`src/rtl/ps2_key_decoder.sv`:
```
// ps2_key_decoder
//   Turns a stream of PS/2 set-2 scancode bytes into one-cycle game commands.
//   It tracks E0 (extended), F0 (break) and E1 (pause) prefixes. It also keeps
//   a pressed-key bitmap, so typematic repeats do not re-trigger a command.
//   A partial prefix sequence is abandoned after TIMEOUT_CYCLES idle cycles.
//
// Ports
//   clk            system clock, rising edge
//   resetn         asynchronous active-low reset
//   ps2_byte       received scancode byte, meaningful only with ps2_byte_valid
//   ps2_byte_valid one-cycle strobe from the PS/2 receiver
//   move_right/left/up/down, enter
//                  one-cycle command pulses, at most one high per cycle
//   key_held       pressed state {enter,down,up,left,right}, bit0 = right
//   seq_error      one-cycle pulse when a prefix sequence times out
module ps2_key_decoder #(
  parameter logic [19:0] TIMEOUT_CYCLES = 20'd1000000
) (
  input  logic       clk,
  input  logic       resetn,
  input  logic [7:0] ps2_byte,
  input  logic       ps2_byte_valid,
  output logic       move_right,
  output logic       move_left,
  output logic       move_up,
  output logic       move_down,
  output logic       enter,
  output logic [4:0] key_held,
  output logic       seq_error
);

  typedef enum logic [2:0] {
    IDLE,
    EXT,
    BRK,
    EXT_BRK,
    PAUSE_SKIP
  } stateT;

  localparam logic [7:0] CODE_EXT   = 8'hE0;
  localparam logic [7:0] CODE_BRK   = 8'hF0;
  localparam logic [7:0] CODE_PAUSE = 8'hE1;

  // Index into key_held / cmdPulse; KEY_NONE marks codes without a mapping.
  localparam logic [2:0] KEY_RIGHT = 3'd0;
  localparam logic [2:0] KEY_LEFT  = 3'd1;
  localparam logic [2:0] KEY_UP    = 3'd2;
  localparam logic [2:0] KEY_DOWN  = 3'd3;
  localparam logic [2:0] KEY_ENTER = 3'd4;
  localparam logic [2:0] KEY_NONE  = 3'd7;

  // The E1 pause sequence is E1 followed by seven more bytes.
  localparam logic [2:0] PAUSE_TAIL = 3'd7;

  stateT       state;
  logic [2:0]  skipCnt;
  logic [19:0] timeoutCnt;
  logic [4:0]  cmdPulse;

  logic        doneMake;
  logic        doneBreak;
  logic        isExt;
  logic [2:0]  keyIdx;

  // Arrow keys exist only as extended codes. The plain codes with the same
  // values are keypad keys and are deliberately left unmapped.
  function automatic logic [2:0] mapKey(input logic ext, input logic [7:0] code);
    logic [2:0] idx;
    idx = KEY_NONE;
    if (ext) begin
      case (code)
        8'h74:   idx = KEY_RIGHT;
        8'h6B:   idx = KEY_LEFT;
        8'h75:   idx = KEY_UP;
        8'h72:   idx = KEY_DOWN;
        default: idx = KEY_NONE;
      endcase
    end else begin
      case (code)
        8'h5A, 8'h29: idx = KEY_ENTER;
        default:      idx = KEY_NONE;
      endcase
    end
    return idx;
  endfunction

  // Classify the byte being presented: does it complete a make or break code,
  // and is that code extended?
  // NOTE: every signal gets a default before the case, so no path leaves it
  // unassigned and no latch is inferred.
  always_comb begin
    doneMake  = 1'b0;
    doneBreak = 1'b0;
    isExt     = 1'b0;
    if (ps2_byte_valid) begin
      case (state)
        IDLE: begin
          if (ps2_byte != CODE_EXT && ps2_byte != CODE_BRK && ps2_byte != CODE_PAUSE)
            doneMake = 1'b1;
        end
        EXT: begin
          if (ps2_byte != CODE_BRK && ps2_byte != CODE_EXT) begin
            doneMake = 1'b1;
            isExt    = 1'b1;
          end
        end
        BRK:     doneBreak = 1'b1;
        EXT_BRK: begin
          doneBreak = 1'b1;
          isExt     = 1'b1;
        end
        default: ;
      endcase
    end
    keyIdx = mapKey(isExt, ps2_byte);
  end

  // NOTE: sequential state uses non-blocking assignments only, so every
  // register samples pre-edge values regardless of statement order.
  always_ff @(posedge clk or negedge resetn) begin
    if (!resetn) begin
      state      <= IDLE;
      skipCnt    <= 3'd0;
      timeoutCnt <= 20'd0;
      key_held   <= 5'b0;
      cmdPulse   <= 5'b0;
      seq_error  <= 1'b0;
    end else begin
      // Pulses are single-cycle unless re-asserted below.
      cmdPulse  <= 5'b0;
      seq_error <= 1'b0;

      if (ps2_byte_valid) begin
        // A byte always wins over a coincident timeout.
        timeoutCnt <= 20'd0;

        case (state)
          IDLE: begin
            if (ps2_byte == CODE_EXT)        state <= EXT;
            else if (ps2_byte == CODE_BRK)   state <= BRK;
            else if (ps2_byte == CODE_PAUSE) begin
              state   <= PAUSE_SKIP;
              skipCnt <= PAUSE_TAIL;
            end
          end
          EXT: begin
            if (ps2_byte == CODE_BRK)      state <= EXT_BRK;
            else if (ps2_byte != CODE_EXT) state <= IDLE;
          end
          BRK, EXT_BRK: state <= IDLE;
          PAUSE_SKIP: begin
            skipCnt <= skipCnt - 3'd1;
            if (skipCnt == 3'd1) state <= IDLE;
          end
          default: state <= IDLE;
        endcase

        if (keyIdx != KEY_NONE) begin
          // Only the first make of a key fires; typematic repeats just refresh.
          if (doneMake && !key_held[keyIdx]) begin
            cmdPulse[keyIdx] <= 1'b1;
            key_held[keyIdx] <= 1'b1;
          end
          if (doneBreak) key_held[keyIdx] <= 1'b0;
        end
      end else if (state != IDLE) begin
        if (timeoutCnt == TIMEOUT_CYCLES - 20'd1) begin
          state      <= IDLE;
          skipCnt    <= 3'd0;
          timeoutCnt <= 20'd0;
          seq_error  <= 1'b1;
        end else begin
          timeoutCnt <= timeoutCnt + 20'd1;
        end
      end else begin
        timeoutCnt <= 20'd0;
      end
    end
  end

  assign move_right = cmdPulse[KEY_RIGHT];
  assign move_left  = cmdPulse[KEY_LEFT];
  assign move_up    = cmdPulse[KEY_UP];
  assign move_down  = cmdPulse[KEY_DOWN];
  assign enter      = cmdPulse[KEY_ENTER];

endmodule

```
`config.mk`:
```
export PLATFORM = asap7
export DESIGN_NAME = ps2_key_decoder
export DESIGN_NICKNAME = d
export VERILOG_FILES = /design/src/rtl/ps2_key_decoder.sv
export SDC_FILE = /design/constraint.sdc
export NUM_CORES = 1
export LEC_CHECK = 0
export ABC_AREA = 0
export BUFFER_PORTS_ARGS = -buffer_cell BUFx4_ASAP7_75t_R
export CAP_MARGIN = 10
export CORE_UTILIZATION = 25
export CORNER = WC
export DETAILED_ROUTE_END_ITERATION = 10
export SLEW_MARGIN = 15
export SYNTH_ARGS = -nofsm -noshare
export SYNTH_HDL_FRONTEND = slang
export SYNTH_SLANG_ARGS = --single-unit
```
`constraint.sdc`:
```
# times in ps, capacitances in fF
create_clock -name clk -period 1615 [get_ports clk]
set_input_delay 80.75 -clock clk [delete_from_list [all_inputs] [get_ports clk]]
set_output_delay 80.75 -clock clk [all_outputs]
set_load 10 [all_outputs]
```
# Word level (Yosys, flattened, before mapping)
# Index checks and enable logic that the tools add are counted.
[classes] mux=43 eq_ne=26 add_sub_neg=2 n_reduce_logical=14 n_lt_le_gt_ge=2 bitwise=3
[ops] op="20-bit 2-to-1 mux" count=3
[ops] op="3-bit 2-to-1 mux" count=14
[ops] op="8-bit by 7-bit == test with 1-bit output (second input constant)" count=5
[ops] op="5-bit 2-to-1 mux" count=7
[ops] op="8-bit == test (second input constant)" count=3
[ops] op="8-bit inequality test (second input constant)" count=3
[ops] op="20-bit by 1-bit adder with 20-bit output (second input constant)" count=1
[ops] op="20-bit == test (second input constant)" count=1
[ops] op="3-bit inequality test (second input constant)" count=5
[ops] op="3-bit one-hot mux with 4 select lines" count=1
[ops] op="1-bit 2-to-1 mux" count=11
[ops] op="3-bit one-hot mux with 3 select lines" count=1
[ops] op="8-bit by 6-bit == test with 1-bit output (second input constant)" count=1
[ops] op="3-bit by 1-bit == test with 1-bit output (second input constant)" count=2
[ops] op="3-bit by 2-bit == test with 1-bit output (second input constant)" count=2
[ops] op="3-bit one-hot mux with 2 select lines" count=1
[ops] op="6-bit AND reduction" count=1
[ops] op="5-bit AND" count=1
[ops] op="5-bit inequality test (second input constant)" count=1
[ops] op="5-bit inverter" count=1
[ops] op="5-bit OR" count=1
[ops] op="5-bit AND reduction" count=1
[ops] op="1-bit logical AND" count=4
[ops] op="3-bit by 4-bit less-than comparator with 1-bit output (second input constant)" count=1
[ops] op="other kinds (15)" count=18
[totals] word_cells=96 out_inout_bits=11 ff_bits=37 in_bits=11

# Longest topological paths before layout
# Gate-level depths: netlist of run 1.
[logic_depth] depth_word=16 mapped_depth=9 depth_no_buf=8

# Worst setup path after synthesis of run 1
# No wires, ideal clock.
[synth_timing] kind="flip-flop to flip-flop" from="register timeoutCnt[0]" to="register timeoutCnt[18]" path_buffers=0 stages_incl_launch_ff=9 t_arrival_ps=613.2 required_ps=1579.5 slack_ps=966.3 synth_period_minus_slack_ps=648.7 cell_sequence="DFFASRHQNx1 > OR5x1 > OR4x1 > OR3x1 > OR5x1 > OR3x1 > OR3x1 > NAND2x1 > AND3x1"
[synth_via] elab_chain_cells=4 elab_cells_between_ends=5 cone_classes="add/sub: 1; eq/ne: 1; mux: 3"
[synth_rtl] item="from (decl)" line="57" source="logic [19:0] timeoutCnt;"
[synth_rtl] item="from (signal assigned)" line="173" source="timeoutCnt <= timeoutCnt + 20'd1;"
[synth_rtl] item="20-bit by 1-bit adder with 20-bit output / 20-bit == test (equally long branches)" line="173, 167"
[synth_rtl] item="20-bit 2-to-1 mux *" line="167" source="if (timeoutCnt == TIMEOUT_CYCLES - 20'd1) begin"
[synth_rtl] item="20-bit 2-to-1 mux *" line="166" source="end else if (state != IDLE) begin"
[synth_rtl] item="20-bit 2-to-1 mux *" line="133" source="if (ps2_byte_valid) begin"
# Every way passes the cells marked *; elsewhere a longest branch is shown, timed or not.
# A chain may end at the register's enable or synchronous reset.

# Final worst setup path of run 1
# Same ends and word-level chain as after synthesis.

==> metrics.md, run 1 <==
| Metric | Value |
|---|---|
| Avg Cell Area, Syn | `0.132 um^2` |
| DRT iter0 DRCs | `44` |
| Setup violators final | `0` |
| Clock Path Buffers | `2` |
| FF+latch count, synth | `37` |
| CP Cell Sequence | `OR5x1, OR4x1, OR3x1, OR5x1, OR3x1, OR3x1, NAND2x1, AND3x1` |
| Run status | `completed` |
| Worst EP required | `1670 ps` |
| Diodes inserted | `0` |
| Peak supply drop | `about 0.00042 V` |
| Final worst slack | `939 ps` |
| DP Cell Count | `376` |
| Place WS | `942 ps` |
| Num rows | `41` |
| Mapped Area | `32.0 um^2` |
| TritonRoute pass-1 iters | `2` |
| Tot GR Track Use | `~4%` |
| Worst-Skew Late Latency | `a little over 80 ps` |
| Post-DP HPWL | `439 um` |
| CTS tree | `done` |
| Initial core utilization | `roughly a quarter` |
| Full die area | `177 um^2` |
| Max_slew headroom | `between 50% and 60%` |
| Worst path max stage delay | `121 ps` |
| First-pass GRT wire length | `roughly 950 um` |
| Synth-to-Final Area Change | `21.4%` |
| Via count | `2333` |
| Final wirelength | `571 um` |
| WL per Instance | `1.49 um` |
| Hold WS | `14.3 ps` |
| Clk_skew | `about 5.9 ps` |
| Crit path arrival time | `731 ps` |
| Cell mode on critical path | `OR3x1` |
| Total CTS buffers | `5` |
| Share of cells above drive strength 1 | `21.5%` |
| Synthesis Warnings | `1` |
| MaxCap Viol Count | `0` |
| Remaining Overflow, GRT | `0` |
| WP buf/inv | `0` |
| FILL cells | `623` |
| Worst-margin pin slew | `134 ps` |
| Postcts setup bufs | `0` |
| Height of the chip | `between 10 and 15 um` |
| Slew Limit Fails | `0` |
| Routed vias/inst | `just over 6` |
| Setup_tns | `0 ps` |
| Post-Syn Instances | `around 240` |
| CP Launch Type | `flip-flop` |
| Delay-heaviest family, CP | `simple AND/OR/NAND/NOR gates` |
| Fmax achieved | `1480 MHz` |
| Die X-Extent | `roughly 13 um` |
| Fin crit period | `slightly below 700 ps` |
| Non-filler cells, final | `approximately 380` |
| Final ANT Viol Nets | `0` |
| # DRC | `0` |
| Clk sinks | `37` |
| DR WL M4 | `46 um` |
| Setup Crit Path Kind | `reg2reg` |
| Number of global-route vias before repair | `2157` |
| Final Hold Viols | `0` |
| # resized after CTS | `0` |
| Post-CTS Hold Fix Bufs | `0` |
| Worst min path class | `in2async` |
| Final core occ | `a little under a third` |
| I/O pin cnt | `22` |
| Pin count of the biggest net entering global routing | `38` |
| Unique masters post-synth | `24` |
| Critical Path Sink Type | `flip-flop` |
| Clock Tree Root | `BUFx4` |
| GP Congestion | `0.502` |
| RSZ-0062 raised after global routing | `no` |
| Crit-path max FO | `5` |
| Pwr dens | `1200 nW/um^2` |
| Leakage power | `381 nW` |
| H-tree Lvls | `2` |
| Fin nets | `312` |
| R2r setup slk | `around 940 ps` |
| Core Area | `125 um^2` |
| Slowest cell on the critical path | `DFFASRHQNx1` |
| M2 WL | `235 um` |
| Post-synthesis sequential area ratio | `43.8%` |
| Routed M3 length | `281 um` |
| Final worst path period share | `41.9%` |
| Port bufs | `21` |
| Clock transition at path regs | `37 ps` |
[worst paths after layout]
check / from / end / cells past startpoint
min: resetn / timeoutCnt[18] / 1
max reg2reg: timeoutCnt[0] / timeoutCnt[18] / 8
max: timeoutCnt[0] / timeoutCnt[18] / 8
min reg2reg: skipCnt[1] / skipCnt[1] / 1
min in group clk: ps2_byte[0] / cmdPulse[1] / 2
max in group asynchronous: resetn / state[1] / 1
[worst reg2reg max path, stage delays in order, from the launching register on]
cell and delay [ps]:
DFFASRHQNx1 121, OR5x1 102, OR4x1 81, OR3x1 68, OR5x1 95, OR3x1 68, OR3x1 58, NAND2x1 20
AND3x1 39
[layer usage]
layer / share of wire, % / up-vias / track usage (%)
M1: - / 921 / -
M2: 41 / 1309 / 9.34
M3: 49 / 88 / 7.66
M4: 8.1 / 15 / 1.88
M5: 1.6 / 0 / 0.742
M6: 0 / 0 / 0
M7: 0 / - / 0
[cell families (layout without fill, tap and decap cells)]
group / Yosys count / count (layout) / share of synthesized area, %
and+or+nand+nor: 129 / 129 / 37.1
buffers and inverters: 39 / 63 / 5.78
DFF: 37 / 37 / 43.8
AOI/OAI and AO/OA: 34 / 34 / 12.2
xor gates and xnor gates: 2 / 2 / 1.05
other: 1 / 37 / 0.137
[area by class of cell]
cell class                 count  area (um^2)  share of cell area, %
multi-input combinational    165         16.1                   41.4
sequential                    37         14.0                   36.1
tap                           82         2.39                   6.15
timing repair buffer          21         2.14                   5.51
tie                           37         1.62                   4.16
inverter                      34         1.49                   3.83
clock buffer                   6        0.714                   1.84
clock inverter                 2        0.394                   1.01
[stage by stage]
| step | cell area [um^2] | power, mW |
|---|---|---|
| 2_1_floorplan | 33.6 | 0.0301 |
| 3_3_place_gp | 37.8 | 0.0322 |
| 3_5_place_dp | 37.8 | 0.0323 |
| 4_1_cts | 38.9 | 0.0468 |
| 5_1_grt | 38.9 | 0.0485 |
| 6_report | 38.9 | 0.0466 |
[placed cells by master, fill, tap and decap left out]
| master | n |
|---|---|
| DFFASRHQNx1 | 37 |
| XNOR2x1 | 1 |
| BUFx10 | 1 |
| INVx3 | 1 |
| INVx1 | 34 |
| AOI211x1 | 1 |
| NAND2x1 | 29 |
| OR2x2 | 12 |
| OR5x1 | 5 |
| AND2x2 | 13 |
| OR3x1 | 15 |
| OAI21x1 | 4 |
| AO32x1 | 4 |
| XOR2x2 | 1 |
| TIEHIx1 | 37 |
| AOI21x1 | 7 |
| OA31x2 | 1 |
| AND5x1 | 7 |
| BUFx4 | 26 |
| CKINVDCx5p33 | 1 |
| NOR2x1 | 6 |
| AND3x1 | 26 |
| OA21x2 | 6 |
| AO21x1 | 8 |
| OA22x2 | 3 |
| OR4x1 | 5 |
| AND4x1 | 11 |
[report_power, final]
part | switching [mW] | internal (mW)
sequential | 0.00223 | 0.0153
combinational | 0.00777 | 0.00619
clock | 0.00770 | 0.00699
[Yosys cell counts]
cell         number  area (um^2)
AND2x2           13         1.14
TIEHIx1           1       0.0437
NOR2x1            6        0.525
INVx1            34         1.49
OAI21x1           4        0.467
OA21x2            6        0.612
OR3x1            15         1.31
OR2x2            12         1.05
XNOR2x1           1        0.175
DFFASRHQNx1      37         14.0
BUFx2             5        0.365
AND4x1           11         1.12
XOR2x2            1        0.160
NAND2x1          29         2.54
AND5x1            7        0.816
OR5x1             5        0.583
OR4x1             5        0.510
AO21x1            8        0.700
AO32x1            4        0.467
OA31x2            1        0.219
OA22x2            3        0.437
AND3x1           26         2.27
AOI211x1          1        0.175
AOI21x1           7        0.816
[state kept, by name, indices dropped and copies added (netlist names)]
signal	flops
skipCnt	3
state	3
seq_error	1
cmdPulse	5
key_held	5
timeoutCnt	20
(Power assumes the default switching activity.)
==> run 2: changes to the inputs <==
==> constraint.sdc (replaced) <==
# times in ps, capacitances in fF
create_clock -name clk -period 540 [get_ports clk]
set_input_delay 27 -clock clk [delete_from_list [all_inputs] [get_ports clk]]
set_output_delay 27 -clock clk [all_outputs]
set_load 10 [all_outputs]
==> metrics.md, run 2 (same netlist as run 1, synthesis figures left out) <==
| Metric | Value |
|---|---|
| Multi-input logic area | `16.2 um^2 (was 16.1 um^2)` |
| Top Usage Layer GRT | `M2 (unchanged)` |
| Final worst slack | `-16.2 ps (was 939 ps)` |
| FILL cells | `609 (was 623)` |
| Cell mode on critical path | `OR3x1 (unchanged)` |
| Tot GR Track Use | `4.23% (was 4.00%)` |
| Clock Path Buffers | `2 (unchanged)` |
| Most frequent cells in the layout | `37 x DFFASRHQNx1, 37 x TIEHIx1, 34 x INVx1 (unchanged)` |
| M3 usage | `8.02% (was 7.66%)` |
| Worst path max stage delay | `99 ps (was 121 ps)` |
| Final Hold Viols | `0 (unchanged)` |
| Setup Crit Path Kind | `reg2reg (unchanged)` |
| Worst-margin pin slew | `96.2 ps (was 134 ps)` |
| Place WS | `-15.8 ps (was 942 ps)` |
| Setup crit start | `timeoutCnt[4] (was timeoutCnt[0])` |
| Port bufs | `21 (unchanged)` |
| RR Startpoint | `timeoutCnt[4] (was timeoutCnt[0])` |
| Synth-to-Final Area Change | `27.5% (was 21.4%)` |
| Leakage power | `425 nW (was 381 nW)` |
| Remaining Overflow, GRT | `0 (unchanged)` |
| Routed vias/inst | `6.09 (was 6.08)` |
| Share of cells above drive strength 1 | `28.0% (was 21.5%)` |
| Fin crit period | `556 ps (was 676 ps)` |
| DRT iter0 DRCs | `67 (was 44)` |
| Fin nets | `338 (was 312)` |
| Design Power | `147 uW (was 46.6 uW)` |
| Worst EP required | `592 ps (was 1670 ps)` |
| First-pass GRT wire length | `1.02 mm (was 948 um)` |
| Slew Limit Fails | `0 (unchanged)` |
| M2 usage in global routing | `10.3% (was 9.34%)` |
| Total CTS buffers | `5 (unchanged)` |
| Crit-path max FO | `4 (was 5)` |
| Crit path arrival time | `608 ps (was 731 ps)` |
| Clk_skew | `6.76 ps (was 5.93 ps)` |
| TritonRoute pass-1 iters | `3 (was 2)` |
| Die X-Extent | `13.3 um (unchanged)` |
| M4 Resource Use GR | `1.28% (was 1.88%)` |
| Pin count of the biggest net entering global routing | `38 (unchanged)` |
| GP Congestion | `0.491 (was 0.502)` |
| Register area | `14.0 um^2 (unchanged)` |
| Final wirelength | `607 um (was 571 um)` |
| Final instance area | `40.8 um^2 (was 38.9 um^2)` |
| Post-DP HPWL | `456 um (was 439 um)` |
| CTS tree | `done (unchanged)` |
| Number of global-route vias before repair | `2253 (was 2157)` |
| I/O pin cnt | `22 (unchanged)` |
| Max_slew headroom | `69.9% (was 58.0%)` |
| CP Launch Type | `flip-flop (unchanged)` |
| Height of the chip | `13.3 um (unchanged)` |
| Area after DPL | `39.0 um^2 (was 37.8 um^2)` |
| Biggest register | `timeoutCnt (unchanged)` |
| H-tree Lvls | `2 (unchanged)` |
| Top Registers | `timeoutCnt x20, cmdPulse x5, key_held x5 (unchanged)` |
| Via count | `2495 (was 2333)` |
| Full die area | `177 um^2 (unchanged)` |
| CP Cell Sequence | `OR5x1, OR4x1, OR3x1, OR5x1, OR3x1, OR3x1, NAND2x1, AND3x1 (unchanged)` |
| Run status | `complete, but fails checks (was completed)` |
| WL per Instance | `1.48 um (was 1.49 um)` |
| Initial core utilization | `25.6% (unchanged)` |
| Core Area | `125 um^2 (unchanged)` |
| Worst Reg2Reg Path Length in Cells | `8 (unchanged)` |
| Final worst path period share | `103% (was 41.9%)` |
| Critical Path Sink Type | `flip-flop (unchanged)` |
| RSZ-0062 raised after global routing | `yes (was no)` |
| Setup violators final | `2 (was 0)` |
| Num rows | `41 (unchanged)` |
| Final ANT Viol Nets | `0 (unchanged)` |
| Clock transition at path regs | `38 ps (was 37 ps)` |
| WHS Path Cells | `3` |
| Peak supply drop | `0.00171 V (was 0.000420 V)` |
| Hold path start | `ps2_byte_valid` |
| Clock Tree Root | `BUFx4 (unchanged)` |
| Fmax achieved | `1800 MHz (was 1480 MHz)` |
| Slowest cell on the critical path | `DFFASRHQNx1 (unchanged)` |
| Clk sinks | `37 (unchanged)` |
| MaxCap Viol Count | `0 (unchanged)` |
| Largest register FFs | `20 (unchanged)` |
| Worst-Skew Late Latency | `82 ps (about the same)` |
| # DRC | `0 (unchanged)` |
| Diodes inserted | `0 (unchanged)` |
| Failing checks | `setup timing` |
| Worst min path class | `in2reg (was in2async)` |
| Pwr dens | `3600 nW/um^2 (was 1200 nW/um^2)` |
-- run 2: cell types whose count changed in the layout (fill, tap and decap cells not counted), sizes merged --
cell     change
CKINVDC      -1
BUF         +27
-- run 2: area by class of cell --
type | count | area share, %
sequential | 37 | 34.4
inverter | 34 | 3.64
timing repair buffer | 47 | 10.1
clock inverter | 1 | 0.214
clock buffer | 7 | 2.25
tie | 37 | 3.97
multi-input combinational | 165 | 39.6
tap | 82 | 5.86
-- run 2: worst paths after layout --
kind,slack [ps],end
max,-16,timeoutCnt[18]
min,2,skipCnt[2]
max reg2reg,-16,timeoutCnt[18]
min reg2reg,95,skipCnt[1]
max in group asynchronous,483,cmdPulse[1]
min in group asynchronous,18,seq_error
-- run 2: per-stage QoR --
stage	hold WS [ps]	utilization (%)	setup TNS, ps	std cells
floorplan	-1.25	-	-296	278
global placement	63.7	31.2	-9.04	393
finish	1.98	32.7	-22.0	410
detailed placement	63.2	31.2	-20.9	393
CTS	1.03	32.5	-33.6	408
global route	2.09	32.7	-70.5	410
-- run 2: metal layers --
layer / routed length, um / vias up
M3: 291 / 109
M7: 0 / -
M2: 259 / 1397
M1: - / 973
M5: 14 / 0
M4: 41 / 16
M6: 0 / 0
-- run 2: what timing repair did --
item | in CTS | in global routing
endpoints found under the hold margin | 39 | 0
pin swaps | 6 | 5
hold buffers | 6 | 0
setup buffers | 1 | 2
setup endpoints to repair | 4 | 4
-- run 2: where the power goes --
group	internal [mW]	switching, mW
clock	0.0259	0.0222
combinational	0.0211	0.0270
sequential	0.0458	0.00438
-- run 2: critical path, delay by kind of cell (launching register included) --
kind	cells	cell delay, ps
flops	1	99
simple gates	8	427
==> run 3: changes to the inputs <==
==> constraint.sdc (replaced) <==
# times in ps, capacitances in fF
create_clock -name clk -period 540 [get_ports clk]
set_input_delay 81 -clock clk [delete_from_list [all_inputs] [get_ports clk]]
set_output_delay 81 -clock clk [all_outputs]
set_load 10 [all_outputs]
==> metrics.md, run 3 (same netlist as run 1, synthesis figures left out) <==
| Metric | Value |
|---|---|
| Remaining Overflow, GRT | `0 (unchanged)` |
| Share of cells above drive strength 1 | `28.8% (was 28.0%)` |
| Pin count of the biggest net entering global routing | `38 (unchanged)` |
| Peak supply drop | `0.00151 V (was 0.00171 V)` |
| Final worst path period share | `103% (about the same)` |
| # DRC | `0 (unchanged)` |
| Via count | `2453 (was 2495)` |
| Setup Crit Path Kind | `reg2reg (unchanged)` |
| TritonRoute pass-1 iters | `2 (was 3)` |
| R2r setup slk | `-17 ps (was -16 ps)` |
| WL per Instance | `1.45 um (was 1.48 um)` |
| MaxCap Viol Count | `0 (unchanged)` |
| Post-CTS Hold Fix Bufs | `0 (was 6)` |
| Worst min path class | `in2async (was in2reg)` |
| Fmax achieved | `1800 MHz (about the same)` |
| Max_slew headroom | `57.3% (was 69.9%)` |
| Clock transition at path regs | `36 ps (was 38 ps)` |
| RSZ-0062 raised after global routing | `yes (unchanged)` |
| Clk_skew | `4.97 ps (was 6.76 ps)` |
| Worst-margin pin slew | `137 ps (was 96.2 ps)` |
| Fin nets | `343 (was 338)` |
| Core Area | `125 um^2 (unchanged)` |
| Synth-to-Final Area Change | `28.5% (was 27.5%)` |
| Diodes inserted | `0 (unchanged)` |
| Num rows | `41 (unchanged)` |
| DR WL M4 | `38 um (was 41 um)` |
| Setup violators final | `3 (was 2)` |
| Run status | `complete, but fails checks (unchanged)` |
| I/O pin cnt | `22 (unchanged)` |
| Slew Limit Fails | `0 (unchanged)` |
| Worst Reg2Reg Path Length in Cells | `8 (unchanged)` |
| Port bufs | `21 (unchanged)` |
| Fin crit period | `557 ps (was 556 ps)` |
| Full die area | `177 um^2 (unchanged)` |
| Tot GR Track Use | `4.36% (was 4.23%)` |
| Pwr dens | `3530 nW/um^2 (was 3600 nW/um^2)` |
| DRT iter0 DRCs | `53 (was 67)` |
| Total CTS buffers | `5 (unchanged)` |
| Hold WS | `18.5 ps (was 1.98 ps)` |
| Final Hold Viols | `0 (unchanged)` |
| # resized after CTS | `0` |
| RR Startpoint | `timeoutCnt[4] (unchanged)` |
| Largest register FFs | `20 (unchanged)` |
| Final wirelength | `601 um (was 607 um)` |
| DP Cell Count | `400 (was 393)` |
| Routed M3 length | `300 um (was 291 um)` |
| First-pass GRT wire length | `1.05 mm (was 1.02 mm)` |
| Clock Tree Root | `BUFx4 (unchanged)` |
| Non-filler cells, final | `415 (was 410)` |
| Biggest register | `timeoutCnt (unchanged)` |
| Height of the chip | `13.3 um (unchanged)` |
| Clock Path Buffers | `2 (unchanged)` |
| Die X-Extent | `13.3 um (unchanged)` |
| Routed vias/inst | `5.91 (was 6.09)` |
| Final ANT Viol Nets | `0 (unchanged)` |
| Post-DP HPWL | `478 um (was 456 um)` |
| Most frequent cells in the layout | `37 x DFFASRHQNx1, 37 x TIEHIx1, 34 x INVx1 (unchanged)` |
| Leakage power | `432 nW (was 425 nW)` |
| Critical Path Sink Type | `flip-flop (unchanged)` |
| Number of global-route vias before repair | `2358 (was 2253)` |
| M2 WL | `250 um (was 259 um)` |
| Failing checks | `setup timing (unchanged)` |
| Critical register-to-register path endpoint | `timeoutCnt[18] (unchanged)` |
| Top Registers | `timeoutCnt x20, cmdPulse x5, key_held x5 (unchanged)` |
| Worst-Skew Late Latency | `80 ps (was 82 ps)` |
| Crit-path max FO | `5 (was 4)` |
| H-tree Lvls | `2 (unchanged)` |
| Final worst slack | `-16.7 ps (was -16.2 ps)` |
| GP Congestion | `0.502 (was 0.491)` |
| CP Launch Type | `flip-flop (unchanged)` |
| Clk sinks | `37 (unchanged)` |
| Worst EP required | `593 ps (was 592 ps)` |
| Initial core utilization | `25.6% (unchanged)` |
| Crit path arrival time | `609 ps (was 608 ps)` |
| CTS tree | `done (unchanged)` |
| FILL cells | `598 (was 609)` |
run 3: stage by stage:
| step | setup TNS, ps | total power [mW] | util [%] | worst slack [ps] | area [um^2] |
|---|---|---|---|---|---|
| 2_1_floorplan | -296 | 0.0895 | - | -89.6 | 33.7 |
| 3_5_place_dp | -56.9 | 0.0987 | 31.7 | -27.7 | 39.6 |
| 3_3_place_gp | -35.9 | 0.0983 | 31.7 | -20.1 | 39.6 |
| 4_1_cts | -37.6 | 0.146 | 32.8 | -22.5 | 41.0 |
| 6_report | -20.7 | 0.145 | 32.9 | -16.7 | 41.1 |
| 5_1_grt | -92.7 | 0.152 | 32.9 | -35.7 | 41.1 |
run 3: where the power goes:
part	leakage, nW	switching, mW	total, mW	internal (mW)
logic	344	0.0266	0.0482	0.0212
clock network	17.6	0.0219	0.0469	0.0249
registers	70.7	0.00422	0.0501	0.0458
total	432	0.0527	0.145	0.0920
run 3: routing by layer:
metal | global-route usage, % | up-vias | share of wire, %
M7 | 0 | - | 0
M6 | 0 | 0 | 0
M5 | 1.04 | 0 | 1.8
M4 | 1.21 | 16 | 6.3
M3 | 8.92 | 108 | 50
M2 | 10.1 | 1347 | 42
M1 | - | 982 | -
run 3: worst max-delay path by stage:
stage                           endpoint  slack, ps  cells after the start           from
final                     timeoutCnt[18]        -17                      8  timeoutCnt[4]
after global routing      timeoutCnt[18]        -36                      8  timeoutCnt[4]
after CTS                 timeoutCnt[18]        -23                      8  timeoutCnt[0]
after detailed placement  timeoutCnt[18]        -28                      8  timeoutCnt[4]
after global placement    timeoutCnt[18]        -20                      8  timeoutCnt[4]
after floorplan           timeoutCnt[18]        -90                      8  timeoutCnt[1]
run 3: layout make-up:
type	instances	area, um^2	area share, %
Sequential cell	37	14.0	34.1
Clock buffer	7	0.889	2.16
Tap cell	82	2.39	5.81
Clock inverter	1	0.102	0.248
Timing Repair Buffer	52	4.48	10.9
Inverter	34	1.49	3.61
Multi-Input combinational cell	165	16.2	39.3
Tie cell	37	1.62	3.93
run 3: what timing repair did:
item / 4_1_cts / 5_1_grt
endpoints found under the setup margin: 3 / 4
cloned: 0 / 0
pin swaps: 5 / 4
setup buffers: 5 / 2
run 3: critical path, stage by stage, from the launching register on:
cell	delay [ps]
DFFASRHQNx1	97
OR5x1	83
OR4x1	60
OR3x1	48
OR5x1	65
OR3x1	61
OR3x1	56
NAND2x1	19
AND3x1	39
